This run uses the ASAP7 PDK with modified .lib files. The gates' delay, capacitance and power values were changed, so the results differ from those of the original ASAP7. The other PDK files (.lef, .gds, wire RC) are unchanged.

===== src/rtl/uart_pkg.sv =====
// Shared types and helpers for the UART transmit path.
// The BREAK state only exists when UART_TX_BREAK_EN is defined.
package uart_pkg;

  localparam int PAYLOAD_W = 9;

  // r_data_len encodings
  localparam logic [2:0] LEN_5 = 3'd0;
  localparam logic [2:0] LEN_6 = 3'd1;
  localparam logic [2:0] LEN_7 = 3'd2;
  localparam logic [2:0] LEN_8 = 3'd3;
  localparam logic [2:0] LEN_9 = 3'd4;

  typedef enum logic [2:0] {
    IDLE,
    FETCH,
    LOAD,
    START,
    DATA,
    PARITY,
    STOP
`ifdef UART_TX_BREAK_EN
    ,
    BREAK
`endif
  } tx_state_e;

  // Reserved length codes fall back to 8 data bits.
  function automatic logic [3:0] data_bits(input logic [2:0] len);
    case (len)
      LEN_5:   data_bits = 4'd5;
      LEN_6:   data_bits = 4'd6;
      LEN_7:   data_bits = 4'd7;
      LEN_8:   data_bits = 4'd8;
      LEN_9:   data_bits = 4'd9;
      default: data_bits = 4'd8;
    endcase
  endfunction

  function automatic logic [PAYLOAD_W-1:0] payload_mask(input logic [3:0] nbits);
    payload_mask = 9'h1FF >> (4'd9 - nbits);
  endfunction

endpackage


===== src/rtl/uart_baud_gen.sv =====
// Loadable bit-period down-counter; bit_end is a registered tick in the last clock of each bit.
// bit_end_nxt exposes its D input so the engine can register outputs aligned to that clock.
module uart_baud_gen #(
  parameter int DIV_WIDTH = 16
) (
  input  logic                 uart_clk,
  input  logic                 uart_rst,
  input  logic                 load,
  input  logic                 run,
  input  logic [DIV_WIDTH-1:0] div,
  output logic                 bit_end,
  output logic                 bit_end_nxt
);

  logic [DIV_WIDTH-1:0] cnt, cnt_nxt;

  // Reload at every bit boundary, so an all-ones divisor never wraps.
  always_comb begin
    cnt_nxt = cnt;
    if (load)
      cnt_nxt = div;
    else if (run)
      cnt_nxt = (cnt == '0) ? div : cnt - DIV_WIDTH'(1);
  end

  assign bit_end_nxt = (load | run) && (cnt_nxt == '0);

  always_ff @(posedge uart_clk or posedge uart_rst) begin
    if (uart_rst) begin
      cnt     <= '0;
      bit_end <= 1'b0;
    end else begin
      cnt     <= cnt_nxt;
      bit_end <= bit_end_nxt;
    end
  end

endmodule


===== src/rtl/uart_tx_engine.sv =====
// UART transmit engine: pops TX FIFO words and serialises them on txd with registered outputs.
// Define UART_TX_BREAK_EN to send a break for words with the control bit set.
module uart_tx_engine
  import uart_pkg::*;
#(
  parameter int DIV_WIDTH = 16,
  parameter int FIFO_DW   = 10
) (
  input  logic                 uart_clk,
  input  logic                 uart_rst,
  input  logic                 tx_fifo_empty,
  input  logic [FIFO_DW-1:0]   tx_fifo_rdata,
  output logic                 tx_fifo_re,
  input  logic                 r_tx_en,
  input  logic [DIV_WIDTH-1:0] r_baud_div,
  input  logic [2:0]           r_data_len,
  input  logic                 r_parity_en,
  input  logic                 r_parity_odd,
  input  logic                 r_stop2,
  output logic                 txd,
  output logic                 tx_busy,
  output logic                 int_status_tx_done
);

  tx_state_e            state, state_nxt;
  logic [PAYLOAD_W-1:0] shift, shift_nxt;
  logic [3:0]           bit_cnt, bit_cnt_nxt;
  logic                 stop_idx, stop_idx_nxt;
  logic                 txd_nxt;
  logic                 done_nxt;

  logic [3:0]           sh_nbits;
  logic                 sh_par_en, sh_par_bit, sh_stop2;
  logic [DIV_WIDTH-1:0] sh_div;

  logic                 brk_word;
  logic                 bit_end, bit_end_nxt;
  logic                 baud_load, baud_run;
  logic [DIV_WIDTH-1:0] baud_div;

`ifdef UART_TX_BREAK_EN
  assign brk_word = tx_fifo_rdata[FIFO_DW-1];
`else
  logic unused_ctl;
  assign unused_ctl = ^tx_fifo_rdata[FIFO_DW-1:PAYLOAD_W];
  assign brk_word   = 1'b0;
`endif

  assign baud_load = (state == LOAD);
  // LOAD seeds the counter from the live register, later bits use the snapshot.
  assign baud_div  = baud_load ? r_baud_div : sh_div;

  always_comb begin
    baud_run = 1'b0;
    case (state)
      START, DATA, PARITY, STOP: baud_run = 1'b1;
`ifdef UART_TX_BREAK_EN
      BREAK:                     baud_run = 1'b1;
`endif
      default:                   baud_run = 1'b0;
    endcase
  end

  uart_baud_gen #(.DIV_WIDTH(DIV_WIDTH)) u_baud (
    .uart_clk    (uart_clk),
    .uart_rst    (uart_rst),
    .load        (baud_load),
    .run         (baud_run),
    .div         (baud_div),
    .bit_end     (bit_end),
    .bit_end_nxt (bit_end_nxt)
  );

  // txd_nxt is the line level for the state being entered, so txd tracks state exactly.
  always_comb begin
    state_nxt    = state;
    shift_nxt    = shift;
    bit_cnt_nxt  = bit_cnt;
    stop_idx_nxt = stop_idx;
    txd_nxt      = txd;
    case (state)
      IDLE: begin
        txd_nxt = 1'b1;
        if (r_tx_en && !tx_fifo_empty)
          state_nxt = FETCH;
      end
      FETCH: begin
        txd_nxt   = 1'b1;
        state_nxt = LOAD;
      end
      LOAD: begin
        shift_nxt    = tx_fifo_rdata[PAYLOAD_W-1:0];
        bit_cnt_nxt  = 4'd0;
        stop_idx_nxt = 1'b0;
        txd_nxt      = 1'b0;
        state_nxt    = START;
`ifdef UART_TX_BREAK_EN
        if (brk_word) begin
          // low for start + data + parity + stops, counted down to zero
          bit_cnt_nxt = data_bits(r_data_len) + {3'b000, r_parity_en} + (r_stop2 ? 4'd2 : 4'd1);
          state_nxt   = BREAK;
        end
`endif
      end
      START: begin
        if (bit_end) begin
          txd_nxt   = shift[0];
          state_nxt = DATA;
        end
      end
      DATA: begin
        if (bit_end) begin
          if (bit_cnt == sh_nbits - 4'd1) begin
            if (sh_par_en) begin
              txd_nxt   = sh_par_bit;
              state_nxt = PARITY;
            end else begin
              txd_nxt   = 1'b1;
              state_nxt = STOP;
            end
          end else begin
            bit_cnt_nxt = bit_cnt + 4'd1;
            shift_nxt   = {1'b0, shift[PAYLOAD_W-1:1]};
            txd_nxt     = shift[1];
          end
        end
      end
      PARITY: begin
        if (bit_end) begin
          txd_nxt   = 1'b1;
          state_nxt = STOP;
        end
      end
      STOP: begin
        txd_nxt = 1'b1;
        if (bit_end) begin
          if (stop_idx != sh_stop2)
            stop_idx_nxt = 1'b1;
          else
            state_nxt = IDLE;
        end
      end
`ifdef UART_TX_BREAK_EN
      BREAK: begin
        txd_nxt = 1'b0;
        if (bit_end) begin
          if (bit_cnt == 4'd0) begin
            txd_nxt   = 1'b1;
            state_nxt = STOP;
          end else begin
            bit_cnt_nxt = bit_cnt - 4'd1;
          end
        end
      end
`endif
      default: begin
        txd_nxt   = 1'b1;
        state_nxt = IDLE;
      end
    endcase
  end

  // High during the final clock of the last stop bit.
  assign done_nxt = (state_nxt == STOP) && (stop_idx_nxt == sh_stop2) && bit_end_nxt;

  always_ff @(posedge uart_clk or posedge uart_rst) begin
    if (uart_rst) begin
      state              <= IDLE;
      shift              <= '0;
      bit_cnt            <= '0;
      stop_idx           <= 1'b0;
      txd                <= 1'b1;
      tx_fifo_re         <= 1'b0;
      tx_busy            <= 1'b0;
      int_status_tx_done <= 1'b0;
    end else begin
      state              <= state_nxt;
      shift              <= shift_nxt;
      bit_cnt            <= bit_cnt_nxt;
      stop_idx           <= stop_idx_nxt;
      txd                <= txd_nxt;
      tx_fifo_re         <= (state_nxt == FETCH);
      tx_busy            <= (state_nxt != IDLE);
      int_status_tx_done <= done_nxt;
    end
  end

  // Frame config is frozen at LOAD so register writes only affect later frames.
  always_ff @(posedge uart_clk or posedge uart_rst) begin
    if (uart_rst) begin
      sh_nbits   <= '0;
      sh_par_en  <= 1'b0;
      sh_par_bit <= 1'b0;
      sh_stop2   <= 1'b0;
      sh_div     <= '0;
    end else if (state == LOAD) begin
      sh_nbits   <= data_bits(r_data_len);
      sh_par_en  <= r_parity_en;
      sh_par_bit <= ^(tx_fifo_rdata[PAYLOAD_W-1:0] & payload_mask(data_bits(r_data_len))) ^ r_parity_odd;
      sh_stop2   <= r_stop2 & ~brk_word;
      sh_div     <= r_baud_div;
    end
  end

endmodule

===== config.mk =====
export PLATFORM = asap7
export DESIGN_NAME = uart_tx_engine
export DESIGN_NICKNAME = d
export VERILOG_FILES = /design/src/rtl/uart_pkg.sv /design/src/rtl/uart_baud_gen.sv /design/src/rtl/uart_tx_engine.sv
export SDC_FILE = /design/constraint.sdc
export NUM_CORES = 1
export LEC_CHECK = 0
export ABC_CLOCK_PERIOD_IN_PS = 1300
export BUFFER_PORTS_ARGS = -buffer_cell BUFx2_ASAP7_75t_R
export CAP_MARGIN = 20
export CORE_UTILIZATION = 65
export CORNER = TC
export DETAILED_ROUTE_END_ITERATION = 16
export GPL_ROUTABILITY_DRIVEN = 1
export PLACE_DENSITY = 0.95
export SLEW_MARGIN = 40
export SYNTH_ARGS = -nofsm -noshare
export SYNTH_HDL_FRONTEND = slang
export SYNTH_SLANG_ARGS = --single-unit
export TC_NLDM_LIB_FILES = /design/modified/asap7sc7p5t_AO_RVT_TT_nldm_211120.lib /design/modified/asap7sc7p5t_INVBUF_RVT_TT_nldm_220122.lib /design/modified/asap7sc7p5t_OA_RVT_TT_nldm_211120.lib /design/modified/asap7sc7p5t_SIMPLE_RVT_TT_nldm_211120.lib /design/modified/asap7sc7p5t_SEQ_RVT_TT_nldm_220123.lib

===== constraint.sdc =====
# times in ps, capacitances in fF
create_clock -name uart_clk -period 1300 [get_ports uart_clk]
set_input_delay 130 -clock uart_clk [delete_from_list [all_inputs] [get_ports uart_clk]]
set_output_delay 130 -clock uart_clk [all_outputs]
set_load 2 [all_outputs]

===== asap7_excerpts/config.mk =====
# From asap7/config.mk (excerpt)
# A value set with ?= is a default, which the design's own settings replace.
export DONT_USE_CELLS          = *x1p*_ASAP7* *xp*_ASAP7*
export DONT_USE_CELLS          += SDF* ICG*
export IO_PLACER_H             ?= M4
export IO_PLACER_V             ?= M5
export PLACE_DENSITY ?= 0.60
export MIN_ROUTING_LAYER       ?= M2
export MIN_CLK_ROUTING_LAYER   ?= M4
export MAX_ROUTING_LAYER       ?= M7

===== asap7_excerpts/tech.lef =====
# From asap7/lef/asap7_tech_1x_201209.lef (excerpt)
LAYER M1
  TYPE ROUTING ;
  DIRECTION VERTICAL ;
  PITCH 0.036 ;
  WIDTH 0.018 ;
END M1
LAYER M2
  TYPE ROUTING ;
  DIRECTION HORIZONTAL ;
  WIDTH 0.018 ;
  PITCH 0.045 0.036 ;
END M2
LAYER M3
  TYPE ROUTING ;
  DIRECTION VERTICAL ;
  PITCH 0.036 ;
  WIDTH 0.018 ;
END M3
LAYER M4
  TYPE ROUTING ;
  DIRECTION HORIZONTAL ;
  PITCH 0.048 ;
  WIDTH 0.024 ;
END M4
LAYER M5
  TYPE ROUTING ;
  DIRECTION VERTICAL ;
  PITCH 0.048 ;
  WIDTH 0.024 ;
END M5
LAYER M6
  TYPE ROUTING ;
  DIRECTION HORIZONTAL ;
  PITCH 0.064 ;
  WIDTH 0.032 ;
END M6
LAYER M7
  TYPE ROUTING ;
  DIRECTION VERTICAL ;
  PITCH 0.064 ;
  WIDTH 0.032 ;
  TYPE ROUTING ;
  DIRECTION VERTICAL ;
END M7
# From asap7/lef/asap7sc7p5t_28_R_1x_220121a.lef (excerpt)
SITE asap7sc7p5t
  CLASS CORE ;
  SIZE 0.054 BY 0.270 ;
END asap7sc7p5t

===== asap7_excerpts/setRC.tcl =====
# From asap7/setRC.tcl (excerpt)
# kohm/um and fF/um, for estimates until the routed wires are extracted.
set_layer_rc -layer M2 -resistance 4.62311E-02 -capacitance 1.84542E-01
set_layer_rc -layer M3 -resistance 3.63251E-02 -capacitance 1.53955E-01
set_layer_rc -layer M4 -resistance 2.03083E-02 -capacitance 1.89434E-01
set_layer_rc -layer M5 -resistance 1.93005E-02 -capacitance 1.71593E-01
set_layer_rc -layer M6 -resistance 1.18619E-02 -capacitance 1.76146E-01
set_layer_rc -layer M7 -resistance 1.25311E-02 -capacitance 1.47030E-01
set_wire_rc -signal -resistance 3.23151E-02 -capacitance 1.73323E-01
set_wire_rc -clock -resistance 5.13971E-02 -capacitance 1.44549E-01

===== asap7_excerpts/modified/cells.lib =====
/* modified .lib: these are not the original PDK's values */
/* Excerpt of the modified library that the flow read. It holds, for a selection of cell families,
   the type with the most instances after synthesis of the first run. It also covers part of the
   worst setup path after synthesis of the first run. Some of that path's arcs have their delay
   table, with only the index points near the path's slews and loads. The other tables are samples,
   cut to their first index points. Units and nominal conditions, the same in each file, are given
   once. Everything else is left out. */
/* /design/modified/asap7sc7p5t_AO_RVT_TT_nldm_211120.lib (modified) */
library (asap7sc7p5t_AO_RVT_TT_nldm_211120) {
  delay_model : table_lookup;
  capacitive_load_unit (1,ff);
  leakage_power_unit : "1pW";
  time_unit : "1ps";
  voltage_unit : "1V";
  nom_voltage : 0.7;
  lu_table_template (delay_template_7x7_x1) {
    variable_1 : input_net_transition;
    variable_2 : total_output_net_capacitance;
  }
  cell (AO21x1_ASAP7_75t_R) {
    area : 0.08748;
    leakage_power () {
      value : 212.333;
    }
    pin (Y) {
      direction : output;
      function : "(A1 * A2) + (B)";
      timing () {
        related_pin : "A1";
        timing_sense : positive_unate;
        timing_type : combinational;
        cell_rise (delay_template_7x7_x1) {
          index_1 ("5, 10, 20");
          index_2 ("0.72, 1.44");
          values ( \
            "19.3528, 23.1512", \
            "20.6387, 24.4353", \
            "23.0008, 26.8014" \
          );
        }
      }
    }
    pin (A1) {
      direction : input;
      capacitance : 0.517103;
    }
    pin (A2) {
      direction : input;
      capacitance : 0.530119;
    }
    pin (B) {
      direction : input;
      capacitance : 0.530785;
    }
  }
}
/* /design/modified/asap7sc7p5t_INVBUF_RVT_TT_nldm_220122.lib (modified) */
library (asap7sc7p5t_INVBUF_RVT_TT_nldm_211120) {
  lu_table_template (delay_template_7x7_x1) {
    variable_1 : input_net_transition;
    variable_2 : total_output_net_capacitance;
  }
  power_lut_template (power_template_7x7_x1) {
    variable_1 : input_transition_time;
    variable_2 : total_output_net_capacitance;
  }
  cell (BUFx2_ASAP7_75t_R) {
    area : 0.0729;
    leakage_power () {
      value : 309.687;
    }
    pin (Y) {
      direction : output;
      function : "A";
    }
    pin (A) {
      direction : input;
      capacitance : 0.486194;
    }
  }
  cell (BUFx6f_ASAP7_75t_R) {
    area : 0.1458;
    pin (Y) {
      direction : output;
      function : "A";
      timing () {
        related_pin : "A";
        timing_sense : positive_unate;
        timing_type : combinational;
        cell_rise (delay_template_7x7_x1) {
          index_1 ("10, 20, 40, 80");
          index_2 ("5.76, 11.52, 23.04");
          values ( \
            "23.7339, 29.0997, 39.1124", \
            "27.8866, 33.2301, 43.2339", \
            "34.2603, 39.6625, 49.7163", \
            "42.9712, 48.4674, 58.5342" \
          );
        }
      }
    }
    pin (A) {
      direction : input;
      capacitance : 1.09461;
    }
  }
  cell (INVx1_ASAP7_75t_R) {
    area : 0.04374;
    leakage_power () {
      value : 123.293;
    }
    pin (Y) {
      direction : output;
      function : "!A";
      timing () {
        related_pin : "A";
        timing_sense : negative_unate;
        timing_type : combinational;
        cell_rise (delay_template_7x7_x1) {
          index_1 ("5, 10");
          index_2 ("0.72, 1.44");
          values ( \
            "7.94322, 11.3174", \
            "10.0043, 13.3583" \
          );
        }
      }
      internal_power () {
        related_pin : "A";
        rise_power (power_template_7x7_x1) {
          index_1 ("5, 10");
          index_2 ("0.72, 1.44");
          values ( \
            "0.138597, 0.142223", \
            "0.13251, 0.135931" \
          );
        }
      }
    }
    pin (A) {
      direction : input;
      capacitance : 0.545537;
    }
  }
}
/* /design/modified/asap7sc7p5t_OA_RVT_TT_nldm_211120.lib (modified) */
library (asap7sc7p5t_OA_RVT_TT_nldm_211120) {
  lu_table_template (delay_template_7x7_x1) {
    variable_1 : input_net_transition;
    variable_2 : total_output_net_capacitance;
  }
  cell (OA211x2_ASAP7_75t_R) {
    area : 0.11664;
    pin (Y) {
      direction : output;
      function : "(A1 * B * C) + (A2 * B * C)";
      timing () {
        related_pin : "A2";
        timing_sense : positive_unate;
        timing_type : combinational;
        cell_rise (delay_template_7x7_x1) {
          index_1 ("5, 10, 20");
          index_2 ("1.44, 2.88");
          values ( \
            "28.9508, 33.6161", \
            "30.4463, 35.122", \
            "33.8894, 38.6002" \
          );
        }
      }
    }
    pin (A1) {
      direction : input;
      capacitance : 0.453926;
    }
    pin (A2) {
      direction : input;
      capacitance : 0.480724;
    }
    pin (B) {
      direction : input;
      capacitance : 0.366245;
    }
    pin (C) {
      direction : input;
      capacitance : 0.376142;
    }
  }
  cell (OAI21x1_ASAP7_75t_R) {
    area : 0.11664;
    leakage_power () {
      value : 189.115;
    }
    pin (Y) {
      direction : output;
      function : "(!A1 * !A2) + (!B)";
    }
    pin (A1) {
      direction : input;
      capacitance : 1.03453;
    }
    pin (A2) {
      direction : input;
      capacitance : 0.885822;
    }
    pin (B) {
      direction : input;
      capacitance : 1.16314;
    }
  }
}
/* /design/modified/asap7sc7p5t_SIMPLE_RVT_TT_nldm_211120.lib (modified) */
library (asap7sc7p5t_SIMPLE_RVT_TT_nldm_211120) {
  lu_table_template (delay_template_7x7_x1) {
    variable_1 : input_net_transition;
    variable_2 : total_output_net_capacitance;
  }
  power_lut_template (power_template_7x7_x1) {
    variable_1 : input_transition_time;
    variable_2 : total_output_net_capacitance;
  }
  cell (AND3x1_ASAP7_75t_R) {
    area : 0.08748;
    leakage_power () {
      value : 127.965;
    }
    pin (Y) {
      direction : output;
      function : "(A * B * C)";
      timing () {
        related_pin : "B";
        timing_sense : positive_unate;
        timing_type : combinational;
        cell_rise (delay_template_7x7_x1) {
          index_1 ("20, 40, 80");
          index_2 ("0.72, 1.44, 2.88");
          values ( \
            "35.3249, 40.3067, 48.941", \
            "40.5428, 45.6952, 54.4611", \
            "48.3645, 53.5515, 62.4819" \
          );
        }
      }
    }
    pin (A) {
      direction : input;
      capacitance : 0.465906;
    }
    pin (B) {
      direction : input;
      capacitance : 0.436882;
    }
    pin (C) {
      direction : input;
      capacitance : 0.436309;
    }
  }
  cell (AND5x1_ASAP7_75t_R) {
    area : 0.11664;
    pin (Y) {
      direction : output;
      function : "(A * B * C * D * E)";
      timing () {
        related_pin : "E";
        timing_sense : positive_unate;
        timing_type : combinational;
        cell_rise (delay_template_7x7_x1) {
          index_1 ("10, 20");
          index_2 ("5.76, 11.52, 23.04");
          values ( \
            "82.5666, 114.114, 175.315", \
            "84.6993, 116.236, 177.425" \
          );
        }
      }
    }
    pin (A) {
      direction : input;
      capacitance : 0.407209;
    }
    pin (B) {
      direction : input;
      capacitance : 0.369453;
    }
    pin (C) {
      direction : input;
      capacitance : 0.36872;
    }
    pin (D) {
      direction : input;
      capacitance : 0.369857;
    }
    pin (E) {
      direction : input;
      capacitance : 0.398969;
    }
  }
  cell (NAND2x1_ASAP7_75t_R) {
    area : 0.08748;
    leakage_power () {
      value : 157.837;
    }
    pin (Y) {
      direction : output;
      function : "(!A) + (!B)";
      timing () {
        related_pin : "A";
        timing_sense : negative_unate;
        timing_type : combinational;
        cell_rise (delay_template_7x7_x1) {
          index_1 ("5, 10");
          index_2 ("0.72, 1.44, 2.88");
          values ( \
            "11.6224, 14.9423, 21.4175", \
            "13.5436, 16.9725, 23.4261" \
          );
        }
      }
    }
    pin (A) {
      direction : input;
      capacitance : 0.901067;
    }
    pin (B) {
      direction : input;
      capacitance : 0.901201;
    }
  }
  cell (NOR2x1_ASAP7_75t_R) {
    area : 0.08748;
    leakage_power () {
      value : 111.605;
    }
    pin (Y) {
      direction : output;
      function : "(!A * !B)";
      timing () {
        related_pin : "A";
        timing_sense : negative_unate;
        timing_type : combinational;
        cell_rise (delay_template_7x7_x1) {
          index_1 ("5, 10");
          index_2 ("0.72, 1.44, 2.88");
          values ( \
            "8.73638, 11.3774, 16.5801", \
            "10.1517, 12.8136, 18.0434" \
          );
        }
      }
    }
    pin (A) {
      direction : input;
      capacitance : 0.710966;
    }
    pin (B) {
      direction : input;
      capacitance : 0.722198;
    }
  }
  cell (OR2x2_ASAP7_75t_R) {
    area : 0.08748;
    leakage_power () {
      value : 390.484;
    }
    pin (Y) {
      direction : output;
      function : "(A) + (B)";
      timing () {
        related_pin : "A";
        timing_sense : positive_unate;
        timing_type : combinational;
        cell_rise (delay_template_7x7_x1) {
          index_1 ("5, 10, 20");
          index_2 ("1.44, 2.88");
          values ( \
            "23.5495, 27.8436", \
            "25.795, 30.1093", \
            "30.081, 34.3397" \
          );
        }
      }
    }
    pin (A) {
      direction : input;
      capacitance : 0.405374;
    }
    pin (B) {
      direction : input;
      capacitance : 0.416611;
    }
  }
  cell (TIEHIx1_ASAP7_75t_R) {
    area : 0.04374;
    leakage_power () {
      value : 1.55199;
    }
    pin (H) {
      direction : output;
      function : "1";
    }
  }
  cell (XNOR2x2_ASAP7_75t_R) {
    area : 0.16038;
    leakage_power () {
      value : 577.15;
    }
    pin (Y) {
      direction : output;
      function : "(A * B) + (!A * !B)";
      timing () {
        related_pin : "A";
        timing_sense : positive_unate;
        timing_type : combinational;
        when : "B";
        cell_rise (delay_template_7x7_x1) {
          index_1 ("5, 10, 20");
          index_2 ("1.44, 2.88, 5.76");
          values ( \
            "27.0364, 31.5991, 39.4349", \
            "28.4619, 33.024, 40.8613", \
            "31.2375, 35.7845, 43.5927" \
          );
        }
      }
      internal_power () {
        related_pin : "B";
        when : "!A";
        rise_power (power_template_7x7_x1) {
          index_1 ("5, 10, 20");
          index_2 ("1.44, 2.88, 5.76");
          values ( \
            "0.352578, 0.358221, 0.363766", \
            "0.349727, 0.355136, 0.360479", \
            "0.345529, 0.350939, 0.356585" \
          );
        }
      }
    }
    pin (A) {
      direction : input;
      capacitance : 1.00183;
    }
    pin (B) {
      direction : input;
      capacitance : 0.968558;
    }
  }
}
/* /design/modified/asap7sc7p5t_SEQ_RVT_TT_nldm_220123.lib (modified) */
library (asap7sc7p5t_SEQ_RVT_TT_nldm_220123) {
  lu_table_template (delay_template_7x7) {
    variable_1 : input_net_transition;
    variable_2 : total_output_net_capacitance;
  }
  power_lut_template (passive_power_template_7x1) {
    variable_1 : input_transition_time;
  }
  cell (DFFASRHQNx1_ASAP7_75t_R) {
    area : 0.37908;
    leakage_power () {
      value : 666.562;
    }
    pin (QN) {
      direction : output;
      function : "IQN";
      timing () {
        related_pin : "CLK";
        timing_sense : non_unate;
        timing_type : rising_edge;
        cell_rise (delay_template_7x7) {
          index_1 ("5, 10");
          index_2 ("1.44, 2.88, 5.76");
          values ( \
            "49.1312, 56.5514, 68.8246", \
            "50.6302, 58.0554, 70.3294" \
          );
        }
      }
    }
    pin (CLK) {
      direction : input;
      capacitance : 0.435125;
      internal_power () {
        when : "(!D * !RESETN * !SETN * !QN)";
        rise_power (passive_power_template_7x1) {
          index_1 ("5, 10, 20");
          values ( \
            "0.168219, 0.166388, 0.163314" \
          );
        }
      }
    }
    pin (D) {
      direction : input;
      capacitance : 0.527978;
    }
    pin (RESETN) {
      direction : input;
      capacitance : 0.695403;
    }
    pin (SETN) {
      direction : input;
      capacitance : 1.01468;
    }
    ff (IQN,IQNN) {
      clear : "!SETN";
      clocked_on : "CLK";
      next_state : "!D";
      preset : "!RESETN";
    }
  }
}

# results with the modified .lib
== After elaboration in Yosys (flattened, before gate mapping) ==
Cells that the tools add are included.
Operators by class
  $add $sub $neg: 4
  reductions and logical operators: 15
  mux-type cells: 31
  bitwise logic cells: 3
  shift-type cells: 1
  equality and inequality tests: 18
Operators by type and width (count)
  two-way mux 16 bit: 4
  zero test 16 bit: 2
  two-way mux 3 bit: 7
  one-hot mux 3 bit (7 select lines): 1
  two-way mux 9 bit: 2
  one-hot mux 9 bit (2 select lines): 1
  one-hot mux 4 bit (4 select lines): 1
  subtractor 16 x 1 -> 16 bit (second input constant): 1
  equality test 3 bit (second input constant): 5
  two-way mux 4 bit: 3
  AND 9 bit: 1
  equality test 3 x 1 -> 1 bit (second input constant): 3
  equality test 3 x 2 -> 1 bit (second input constant): 3
  XOR reduction 9 bit: 1
  right shift 9 x 4 -> 9 bit (first input constant): 1
  two-way mux 1 bit: 8
  one-hot mux 4 bit (2 select lines): 1
  zero test 3 bit: 2
  != test 2 x 1 -> 1 bit (second input constant): 3
  AND reduction 3 bit: 2
  adder 4 x 1 -> 4 bit (second input constant): 1
  equality test 4 bit: 1
  logical AND 1 bit: 4
  one-hot mux 1 bit (4 select lines): 1
  13 further kinds: 13
Word-level totals
  output and inout bits: 4
  logic and storage cells: 87
  register bits after elaboration: 61
  input bits: 36

== Longest topological paths before layout ==
Gate-level depths: netlist of the first run.
  depth after elaboration: 8
  mapped depth: 9
  mapped depth without buffers: 7

== Hierarchy ==
Synthesis of the first run repeated with hierarchy kept, for this count alone.
Second synthesis, totals
  cell total of the unflattened synthesis: 379
  area, all modules: 54.588 um2
Modules (own cells, without submodules)
  uart_tx_engine: instances 1, area each 34.905 um2, cells each 237, sequential area each 16.680 um2
  uart_baud_gen: instances 1, area each 19.683 um2, cells each 142, sequential area each 6.444 um2

== Worst setup path after synthesis of the first run ==
Ideal clock, no wire load.
  path kind: register to register
  start: register u_baud.cnt[8]
  end: register int_status_tx_done
  cell stages (with the launch flop): 9
  arrival: 416.4 ps
  path slack: 860.7 ps
  period minus slack after synthesis: 439.3 ps
  path buffers: 1
  required time: 1277.1 ps
  setup time: 22.9 ps
  cells stage by stage: DFFASRHQNx1 AND4x2 AND4x2 BUFx6f AND3x1 OA211x2 OA211x2 AND5x1 AND5x2
Between the ends
  longest elaborated chain between the ends: 7
  elaborated cells on any way between the ends: 8
  those cells by class: 1 x add/sub; 3 x mux; 4 x reduce/logical
RTL lines
  start, declared: line uart_baud_gen.sv:15  | logic [DIV_WIDTH-1:0] cnt, cnt_nxt;
  start signal, assigned: line uart_baud_gen.sv:33  | cnt <= cnt_nxt;
  subtractor 16 x 1 -> 16 bit or zero test 16 bit (tied branches): line uart_baud_gen.sv:23  | cnt_nxt = (cnt == '0) ? div : cnt - DIV_WIDTH'(1);
  two-way mux 16 bit: line uart_baud_gen.sv:23
  two-way mux 16 bit *: line uart_baud_gen.sv:22  | else if (run)
  two-way mux 16 bit *: line uart_baud_gen.sv:20  | if (load)
  zero test 16 bit *: line uart_baud_gen.sv:26  | assign bit_end_nxt = (load | run) && (cnt_nxt == '0);
  logical AND 1 bit *: line uart_baud_gen.sv:26
  logical AND 1 bit *: line uart_tx_engine.sv:164  | assign done_nxt = (state_nxt == STOP) && (stop_idx_nxt == sh_stop2) && bit_end_nxt;
  net done_nxt: line uart_tx_engine.sv:30  | logic done_nxt;
  end signal, assigned: line uart_tx_engine.sv:184  | int_status_tx_done <= done_nxt;
  end, declared: line uart_tx_engine.sv:22  | output logic int_status_tx_done
The timed path passes the listed nets; every way through them passes the cells marked *.
A chain may end at the register's enable or synchronous reset.

== Worst setup path in the final report of the first run ==
  start: register state[1]
  end: register int_status_tx_done
Between the ends
  longest elaborated chain between the ends: 8
  elaborated cells on any way between the ends: 29
  those cells by class: 8 x eq/ne; 14 x mux; 1 x bitwise; 6 x reduce/logical
RTL lines
  start, declared: line uart_tx_engine.sv:25  | tx_state_e state, state_nxt;
  start signal, assigned: line uart_tx_engine.sv:177  | state <= state_nxt;
  equality test 3 bit, or another cell as far along: line uart_tx_engine.sv:55, uart_tx_engine.sv:81
  OR reduction 4 bit or two-way mux 16 bit (tied branches)
  two-way mux 1 bit or two-way mux 16 bit (tied branches): line uart_tx_engine.sv:55, uart_baud_gen.sv:23
  two-way mux 16 bit: line uart_baud_gen.sv:22
  two-way mux 16 bit: line uart_baud_gen.sv:20
  zero test 16 bit: line uart_baud_gen.sv:26
  logical AND 1 bit: line uart_baud_gen.sv:26
  logical AND 1 bit *: line uart_tx_engine.sv:164
  net done_nxt: line uart_tx_engine.sv:30
Marks and branches as above.

== The excerpt's cells in the synthesized netlist of the first run ==
Cells by type
  DFFASRHQNx1: count 61, area 23.124 um2
  INVx1: count 50, area 2.187 um2
  NOR2x1: count 22, area 1.925 um2
  NAND2x1: count 21, area 1.837 um2
  AO21x1: count 20, area 1.750 um2
  AND3x1: count 19, area 1.662 um2
  BUFx2: count 19, area 1.385 um2
  XNOR2x2: count 15, area 2.406 um2
  OAI21x1: count 15, area 1.750 um2
  OA211x2: count 12, area 1.400 um2
  OR2x2: count 9, area 0.787 um2
  AND5x1: count 5, area 0.583 um2
  BUFx6f: count 3, area 0.437 um2
  TIEHIx1: count 1, area 0.044 um2
  types not in the excerpt (24): count 119, area 14.784 um2
  all cells: count 391, area 56.060 um2

== Worst setup path after synthesis of the first run, arc by arc ==
Ideal clock, no wire load.
Launch
  path kind: register to register
  launch clock arrival: 0.0 ps
Arc by arc
  DFFASRHQNx1: timing arc CLK -> QN, edges rise -> rise, input slew 0.0 ps, output load 3.70 fF, cell delay 58.6 ps
  AND4x2: timing arc A -> Y, edges rise -> rise, input slew 40.2 ps, output load 2.91 fF, cell delay 63.0 ps
  AND4x2: timing arc C -> Y, edges rise -> rise, input slew 31.8 ps, output load 1.96 fF, cell delay 56.4 ps
  BUFx6f: timing arc A -> Y, edges rise -> rise, input slew 25.9 ps, output load 7.81 fF, cell delay 31.7 ps
  AND3x1: timing arc B -> Y, edges rise -> rise, input slew 20.3 ps, output load 0.48 fF, cell delay 33.7 ps
  OA211x2: timing arc A2 -> Y, edges rise -> rise, input slew 15.2 ps, output load 1.20 fF, cell delay 31.5 ps
  OA211x2: timing arc A2 -> Y, edges rise -> rise, input slew 15.3 ps, output load 0.40 fF, cell delay 28.9 ps
  AND5x1: timing arc E -> Y, edges rise -> rise, input slew 11.4 ps, output load 1.21 fF, cell delay 57.9 ps
  AND5x2: timing arc C -> Y, edges rise -> rise, input slew 27.9 ps, output load 0.53 fF, cell delay 54.7 ps
End of the path
  arrival: 416.4 ps
  required time: 1277.1 ps
  path slack: 860.7 ps

# results with the modified .lib
==> results.md, run 1 <==
* Worst slew margin at 0.609
* PwrDens at 3580 nW/µm²
* Max cap viols at 0
* Post-DP Area at 61.7 µm²
* Tmin final at 567 ps
* Final ANT Viol Nets at 0
* Post-cts sizing count at 0
* IO Pins at 40
* Htree depth at 3
* First-pass GRT wire length at 1740 µm
* Crit-path max FO at 35
* Clock Latency Late Sink at 80 ps
* CP required at 1361 ps
* Outcome: finished clean
* Root Driver: BUFx2
* Final core occ at 0.759
* Total grt overflow at 0
* DR WL/cell at 1.96 µm
* Final Hold Fails at 0
* Net count, final at 517
* Std-Cell Rows at 34
* Die X-Extent at 11.3 µm
* Worst-Margin Slew at 125 ps
* Drt pass-1 iters at 4
* Crit path kind: reg -> reg
* DP HPWL at 749 µm
* Post-CTS Setup Repair Bufs at 0
* Worst VDD drop at 1140 µV
* Fillcell total at 384
* Total GRT Usage at 0.107
* Vias/cell at 7.30
* Post-route cell area at 64.3 µm²
* Yosys cell types at 38
* Largest net degree at the start of global routing at 62
* Synth-to-Final Area Change at 14.7%
* Avg Inst Size Synth at 0.143 µm²
* CP startpoint kind: flip-flop
* Post-synthesis cell area at 56.1 µm²
* Vias in the first global route at 3,766
* Post-Route WL at 1090 µm
* Total CTS buffers at 9
* Max Clk Rate at 1760 MHz
* Clock sink total at 61
* Clk slew on worst S/H paths at 40 ps
* Yosys warnings at 1
* Clock buffer depth at 2
* Setup crit end kind: flip-flop
* Starting Density at 0.661
* Diodes inserted at 0
* Overall Power at 230 µW
* Final Setup Violations at 0
* Die ar. at 127 µm²
* Fin Hold WS at 48.4 ps
* Hold Buf Count CTS at 0
* Buffers on Ports at 38
* Layout cell share with drive strength beyond 1 at 0.305
* Hold crit path type: reg -> reg
* Remaining routing DRC violations at 0
* Slew Viols, Final at 0
* Leakage power at 0.0844 µW
* #FFs+latches synth at 61
* FFs w/ async S/R, synth at 1.00
* Reg2Reg Depth at 8
* CTS tree: done
* Fin crit share at 0.436
* Total negative setup slack at 0 ps
* Clk_skew at 7.93 ps
* GPL Wtd Cong at 0.609
* Register area share after synthesis at 0.412
* Hold Path Depth at 1
* DRT iter0 DRCs at 200
* Critical Path AT at 628 ps
* Via count at 4,042
* RSZ-0062 raised after global routing: no
* Most common flop cell mapped by yosys: DFFASRHQNx1
* Core Area at 84.8 µm²
* Synth Instances at 391
* Chip height at 11.3 µm
logic make-up after synthesis:
family | after synthesis | share of synthesized area
xor+xnor | 21 | 0.0601
compound gates | 100 | 0.212
buf+inv | 74 | 0.0752
other cells | 1 | 0.000780
flops | 61 | 0.412
simple gates | 134 | 0.239
per-layer routing:
layer | part of all wire | global-route usage | routed length [µm]
M5 | 0.026 | 0.0318 | 28
M7 | 0 | 0 | 0
M4 | 0.14 | 0.0255 | 152
M3 | 0.50 | 0.218 | 548
M2 | 0.33 | 0.251 | 358
M6 | 0 | 0 | 0
layout make-up:
cell class                      instances  area (µm²)  area share
Multi-Input combinational cell        255        28.7       0.446
Tap cell                               68        1.98      0.0308
Timing Repair Buffer                   43        3.69      0.0574
Clock buffer                           16        1.97      0.0306
Tie cell                               61        2.67      0.0415
Sequential cell                        61        23.1       0.360
Inverter                               50        2.20      0.0342
flip-flops by register name (all words and copies together) (netlist names):
register	flops
stop_idx	1
tx_busy	1
tx_fifo_re	1
u_baud.cnt	16
sh_par_en	1
sh_div	16
txd	1
sh_nbits	4
bit_cnt	4
state	3
sh_stop2	1
sh_par_bit	1
int_status_tx_done	1
u_baud.bit_end	1
shift	9
Yosys cell counts, types with 14 or more instances:
| master | number | share of area |
|---|---|---|
| OAI21x1 | 15 | 0.031 |
| AND2x2 | 14 | 0.022 |
| AOI21x1 | 15 | 0.031 |
| NAND2x1 | 21 | 0.033 |
| AND3x1 | 19 | 0.030 |
| AO21x1 | 20 | 0.031 |
| INVx1 | 50 | 0.039 |
| BUFx2 | 19 | 0.025 |
| OA21x2 | 14 | 0.025 |
| DFFASRHQNx1 | 61 | 0.41 |
| NOR2x1 | 22 | 0.034 |
| XNOR2x2 | 15 | 0.043 |
path summary, 6_finish.rpt:
check / startpoint / end / slack [ps]
max: state[1] / int_status_tx_done / 733
min in group asynchronous: uart_rst / tx_fifo_re / 81
min: sh_div[6] / sh_div[6] / 48
min reg2reg: sh_div[6] / sh_div[6] / 48
max in group asynchronous: uart_rst / u_baud.cnt[13] / 1107
max reg2reg: state[1] / int_status_tx_done / 733
where the power goes:
group          internal [µW]  total, µW  switching (µW)
Combinational           57.6        117            59.4
Clock                   18.7       38.2            19.4
Sequential              53.3       74.8            21.5
Total                    130        230             100
per-stage QoR:
step / setup slack (ps) / std cells
finish: 733 / 554
global route: 720 / 554
CTS: 741 / 552
detailed placement: 747 / 536
global placement: 749 / 536
floorplan: 861 / 451
critical path, cell delays in order, from the launching register on:
cell and delay [ps]:
DFFASRHQNx1 92, INVx1 59, AND3x1 83, BUFx3 80
OR2x2 48, OA22x2 28, OA211x2 32, AND5x1 60
AND5x2 55
cells in the final DEF, fill, tap and decap left out, types with 2 or more instances in the layout:
cell,Yosys,routed
XOR2x2,6,6
NOR2x1,22,22
BUFx2,19,47
OA211x2,12,12
AND3x1,19,19
NOR3x1,2,2
OAI21x1,15,15
NAND2x1,21,21
OA21x2,14,14
BUFx16f,0,2
AOI211x1,2,2
BUFx10,0,2
OR2x2,9,9
TIEHIx1,1,61
AO21x1,20,20
AO31x2,2,2
AND2x2,14,14
AOI21x1,15,15
AND4x2,8,8
BUFx4f,1,4
XNOR2x2,15,15
INVx1,50,49
AO221x1,11,11
BUFx3,1,2
AND5x1,5,5
OR4x1,6,6
AND5x2,3,3
OA22x2,2,2
AND4x1,12,12
OR3x1,9,9
DFFASRHQNx1,61,61
AOI221x1,2,2
NAND3x1,3,3
(Power assumes the default switching activity.)
==> run 2, diff against run 1 <==
ABC_CLOCK_PERIOD_IN_PS = 515   (was 1300)
CORE_UTILIZATION = 54   (was 65)
PLACE_DENSITY = 0.87   (was 0.95)
clock period = 515 ps   (was 1300 ps; I/O delays follow)
# results with the modified .lib
==> results.md, run 2 (synthesis results as in run 1) <==
* Family with the most delay on the worst path: simple AND/OR/NAND/NOR gates
* Slowest-stage cell, CP: AND4x2
* Remaining routing DRC violations at 0
* Root Driver: BUFx2
* RSZ-0062 raised after global routing: no
* Buffers on Ports at 38
* Slew Viols, Final at 0
* CP cell instances: AND4x2 -> AND4x2 -> AND4x2 -> OA22x2 -> OA211x2 -> AND5x1 -> AND5x2
* PwrDens at 8550 nW/µm²
* Max cap viols at 0
* DRT iter0 DRCs at 103
* Via count at 4,007
* Crit-path max FO at 10
* Fin crit share at 0.920
* Clock sink total at 61
* Layout cell share with drive strength beyond 1 at 0.336
* Htree depth at 3
* Largest registers: sh_div: 16 flops, u_baud.cnt: 16 flops, shift: 9 flops
* Post-CTS Setup Repair Bufs at 0
* Vias/cell at 6.87
* Total grt overflow at 0
* Synth-to-Final Area Change at 17.1%
* Critical Path AT at 534 ps
* Overall Power at 561 µW
* Hold crit path type: in -> reg
* CP required at 575 ps
* First-pass GRT wire length at 1730 µm
* Clk slew on worst S/H paths at 37 ps
* Outcome: finished clean
* Drt pass-1 iters at 4
* Core Area at 101 µm²
* Chip height at 12.2 µm
* Largest net degree at the start of global routing at 53
* CP startpoint kind: flip-flop
* IO Pins at 40
* Diodes inserted at 0
* Post-Route WL at 1080 µm
* CTS tree: done
* Final Hold Fails at 0
* Final ANT Viol Nets at 0
* DR WL/cell at 1.84 µm
* Total GRT Usage at 0.0891
* Final Setup Violations at 0
* Max incr delay on CP at 81 ps
* Clock Latency Late Sink at 78 ps
* WP buf/inv at 0
* Die X-Extent at 12.2 µm
* Worst-Margin Slew at 76.7 ps
* Tmin final at 474 ps
* Total CTS buffers at 9
* Worst VDD drop at 3510 µV
* Highest-count cells in the layout ignoring fill and taps: DFFASRHQNx1, TIEHIx1, BUFx2, INVx1, NOR2x1
* Setup crit end kind: flip-flop
* Vias in the first global route at 3,771
* Worst slew margin at 0.760
* Clock buffer depth at 2
* Clk_skew at 6.66 ps
* Starting Density at 0.553
* GPL Wtd Cong at 0.593
* Crit path kind: reg -> reg
* DP HPWL at 805 µm
* Std-Cell Rows at 37
* Total negative setup slack at 0 ps
* Leakage power at 0.0884 µW
* Die ar. at 149 µm²
* Crit path top cell by count: AND4x2
* Max Clk Rate at 2110 MHz
* Net count, final at 540
[run 2: cell count changes in the layout (fill, tap and decap cells not counted), sizes merged]
cell and change:
BUF +20, INV +3
[run 2: final cells by class]
type	count	area, µm²
clock buffer	13	1.08
clock inverter	3	0.219
fill	492	35.8
inverter	50	2.22
multi-input combinational	255	28.7
sequential	61	23.1
tap	74	2.16
tie	61	2.67
timing repair buffer	66	5.53
[run 2: worst paths after layout]
kind                                startpoint                 end  slack, ps  cells after the start
worst min register to register      sh_div[11]          sh_div[11]         49                      1
max in group asynchronous             uart_rst            shift[0]        347                      7
worst min-delay path            r_baud_div[15]          sh_div[15]          6                      3
worst max register to register   u_baud.cnt[9]  int_status_tx_done         41                      7
worst max-delay path             u_baud.cnt[9]  int_status_tx_done         41                      7
min in group asynchronous             uart_rst            shift[3]         25                      4
[run 2: worst min-delay path, cell delays in order]
cell and delay [ps]:
BUFx2 19, NAND2x1 19, OAI21x1 11
[run 2: per-stage QoR]
stage	util	setup WS, ps	area, µm²	std cells	hold WS (ps)
floorplan	-	75.7	58.7	451	48.4
global placement	0.621	54.6	63.0	554	50.1
detailed placement	0.621	46.1	63.0	554	51.8
CTS	0.635	44.5	64.4	572	0.640
global route	0.647	36.0	65.7	583	0.389
finish	0.647	41.3	65.7	583	6.12
[run 2: repair_timing]
action	CTS	global route
gates resized for setup	0	0
endpoints found under the setup margin	0	0
endpoints found under the hold margin	3	15
hold buffers	2	9
[run 2: metal layers]
metal  wire length, µm  GRT usage  vias up
M4                  95     0.0211       34
M7                   0          0        -
M6                   0          0        0
M5                  31     0.0290        0
M1                   -          -     1529
M3                 573      0.192      251
M2                 374      0.191     2193
[run 2: report_power, final]
group	switching [µW]	internal [µW]
registers	49.1	134
logic	154	151
clock network	48.0	23.8
total	252	310
==> run 3, diff against run 2 <==
ABC_AREA = 1   (was not set)
CELL_PAD_IN_SITES_DETAIL_PLACEMENT = 0   (was not set)
CELL_PAD_IN_SITES_GLOBAL_PLACEMENT = 2   (was not set)
CORE_UTILIZATION = 36   (was 54)
# results with the modified .lib
==> results.md, run 3 <==
* Top-area cell type share of the netlist area at 0.353
* Remaining routing DRC violations at 0
* Root Driver: BUFx4
* Post-cts sizing count at 0
* GPL Wtd Cong at 0.531
* FFs w/ async S/R, synth at 1.00
* Outcome: finished clean
* Chip height at 15.5 µm
* Total negative setup slack at 0 ps
* Synth-to-Final Area Change at 14.6%
* Worst-Margin Slew at 101 ps
* Clock sink total at 61
* Final Setup Violations at 0
* DR WL/cell at 1.54 µm
* Core Area at 178 µm²
* Die X-Extent at 15.5 µm
* Register area share after synthesis at 0.353
* Std-Cell Rows at 49
* Clock Latency Late Sink at 80 ps
* Hold crit path type: in -> reg
* Tmin final at 414 ps
* Avg Inst Size Synth at 0.126 µm²
* CP required at 589 ps
* Max Clk Rate at 2420 MHz
* Largest net degree at the start of global routing at 34
* Die ar. at 240 µm²
* Vias/cell at 5.73
* Net count, final at 665
* Clk slew on worst S/H paths at 25 ps
* Max cap viols at 0
* Area leader, netlist: DFFASRHQNx1
* Fin crit share at 0.803
* Diodes inserted at 0
* Total GRT Usage at 0.0616
* Slew Viols, Final at 0
* Most common flop cell mapped by yosys: DFFASRHQNx1
* Total grt overflow at 0
* Setup ws final at 101 ps
* Vias in the first global route at 4,186
* Clk_skew at 5.14 ps
* Crit path kind: reg -> reg
* RSZ-0062 raised after global routing: no
* Fillcell total at 932
* Post-synthesis cell area at 65.5 µm²
* Post-CTS Setup Repair Bufs at 0
* DP HPWL at 880 µm
* DRT iter0 DRCs at 62
* Final ANT Viol Nets at 0
* Most frequent cells after synthesis: INVx1, NOR2x1, DFFASRHQNx1
* CP startpoint kind: flip-flop
* PwrDens at 6830 nW/µm²
* First-pass GRT wire length at 1930 µm
* Leakage power at 0.0972 µW
* Largest registers: sh_div: 16 flops, u_baud.cnt: 16 flops, shift: 9 flops
* Worst slew margin at 0.686
* Via count at 4,197
* Drt pass-1 iters at 3
* Setup crit end kind: flip-flop
* IO Pins at 40
* Synth Instances at 521
* Most common cell after layout, fill and taps aside: INVx1
* DP Worst Slack at 105 ps
* Crit-path max FO at 12
* Final Hold Fails at 0
* Yosys cell types at 34
* Layout cell share with drive strength beyond 1 at 0.233
* Dominant cell by count in the synthesized netlist: INVx1
* Starting Density at 0.368
* Buffers on Ports at 38
* Synth top area cells: DFFASRHQNx1, NOR2x1, INVx1
* Total CTS buffers at 9
* Critical Path AT at 487 ps
* Yosys warnings at 1
* Highest-count cells in the layout ignoring fill and taps: INVx1, NOR2x1, DFFASRHQNx1, TIEHIx1, BUFx2
* #FFs+latches synth at 61
* Htree depth at 3
* Worst VDD drop at 1710 µV
* Clock buffer depth at 2
* Post-Route WL at 1130 µm
* CTS tree: done
[run 3: cell count changes in the layout (fill, tap and decap cells not counted), sizes merged, moves of 12 or more]
| cell | delta |
|---|---|
| AOI21 | +16 |
| AND4 | -20 |
| BUF | -12 |
| NOR2 | +86 |
| NAND2 | +13 |
| INV | +73 |
| NOR3 | +22 |
[run 3: cells by family (layout without fill, tap and decap cells)]
family                 count (synthesis)  after routing  share of synthesized area
AND/OR/NAND/NOR                      205            205                      0.315
buffers and inverters                140            193                      0.116
AO/OA/AOI/OAI                         95             95                      0.168
flip-flops                            61             61                      0.353
XOR/XNOR                              19             19                     0.0465
other                                  1             61                   0.000668
[run 3: area by class of cell]
cell class / instances / area, µm² / share of cell area
Tie cell: 61 / 2.67 / 0.0355
Inverter: 124 / 5.64 / 0.0751
Multi-Input combinational cell: 319 / 34.7 / 0.462
Clock buffer: 14 / 1.68 / 0.0223
Sequential cell: 61 / 23.1 / 0.308
Timing Repair Buffer: 53 / 4.26 / 0.0567
Clock inverter: 2 / 0.146 / 0.00194
Tap cell: 98 / 2.86 / 0.0381
[run 3: per-stage QoR]
stage	util	power (µW)	std cells	hold WS, ps	cell area, µm²
floorplan	-	393	581	50.3	68.1
global placement	0.407	420	706	55.1	72.3
detailed placement	0.409	423	708	56.0	72.7
CTS	0.422	518	731	1.10	75.0
global route	0.422	543	732	2.93	75.1
finish	0.422	513	732	6.32	75.1
[run 3: routing by layer]
| metal | vias to the layer above | wire [µm] | track usage |
|---|---|---|---|
| M6 | 0 | 0 | 0 |
| M2 | 2307 | 463 | 0.134 |
| M7 | - | 0 | 0 |
| M5 | 0 | 34 | 0.0202 |
| M3 | 126 | 568 | 0.127 |
| M4 | 27 | 63 | 0.0195 |
| M1 | 1737 | - | - |
[run 3: final timing paths]
check | slack, ps | end | start | cells after the start
max | 101 | bit_cnt[3] | sh_nbits[0] | 12
min | 6 | u_baud.cnt[6] | r_baud_div[6] | 3
max reg2reg | 101 | bit_cnt[3] | sh_nbits[0] | 12
min reg2reg | 54 | sh_par_bit | sh_par_bit | 1
max in group asynchronous | 413 | txd | uart_rst | 4
min in group asynchronous | 14 | sh_nbits[2] | uart_rst | 3
[run 3: timing repair]
action / 4_1_cts / 5_1_grt
hold buffers: 7 / 1
endpoints found under the setup margin: 0 / 0
hold endpoints to repair: 16 / 1
[run 3: worst max-delay path: stages, from the launching register on]
cell and delay [ps]:
DFFASRHQNx1 54, INVx1 25, OA21x2 32, NOR2x1 11, XOR2x2 40, INVx1 10, NAND2x1 43, AND2x2 47
NOR2x1 35, INVx1 58, NOR2x1 21, AOI21x1 17, INVx1 13
[run 3: where the power goes]
part,total [µW],switching [µW],internal [µW]
clock,92.8,49.1,43.7
sequential,164,38.9,125
combinational,256,140,116
total,513,228,285
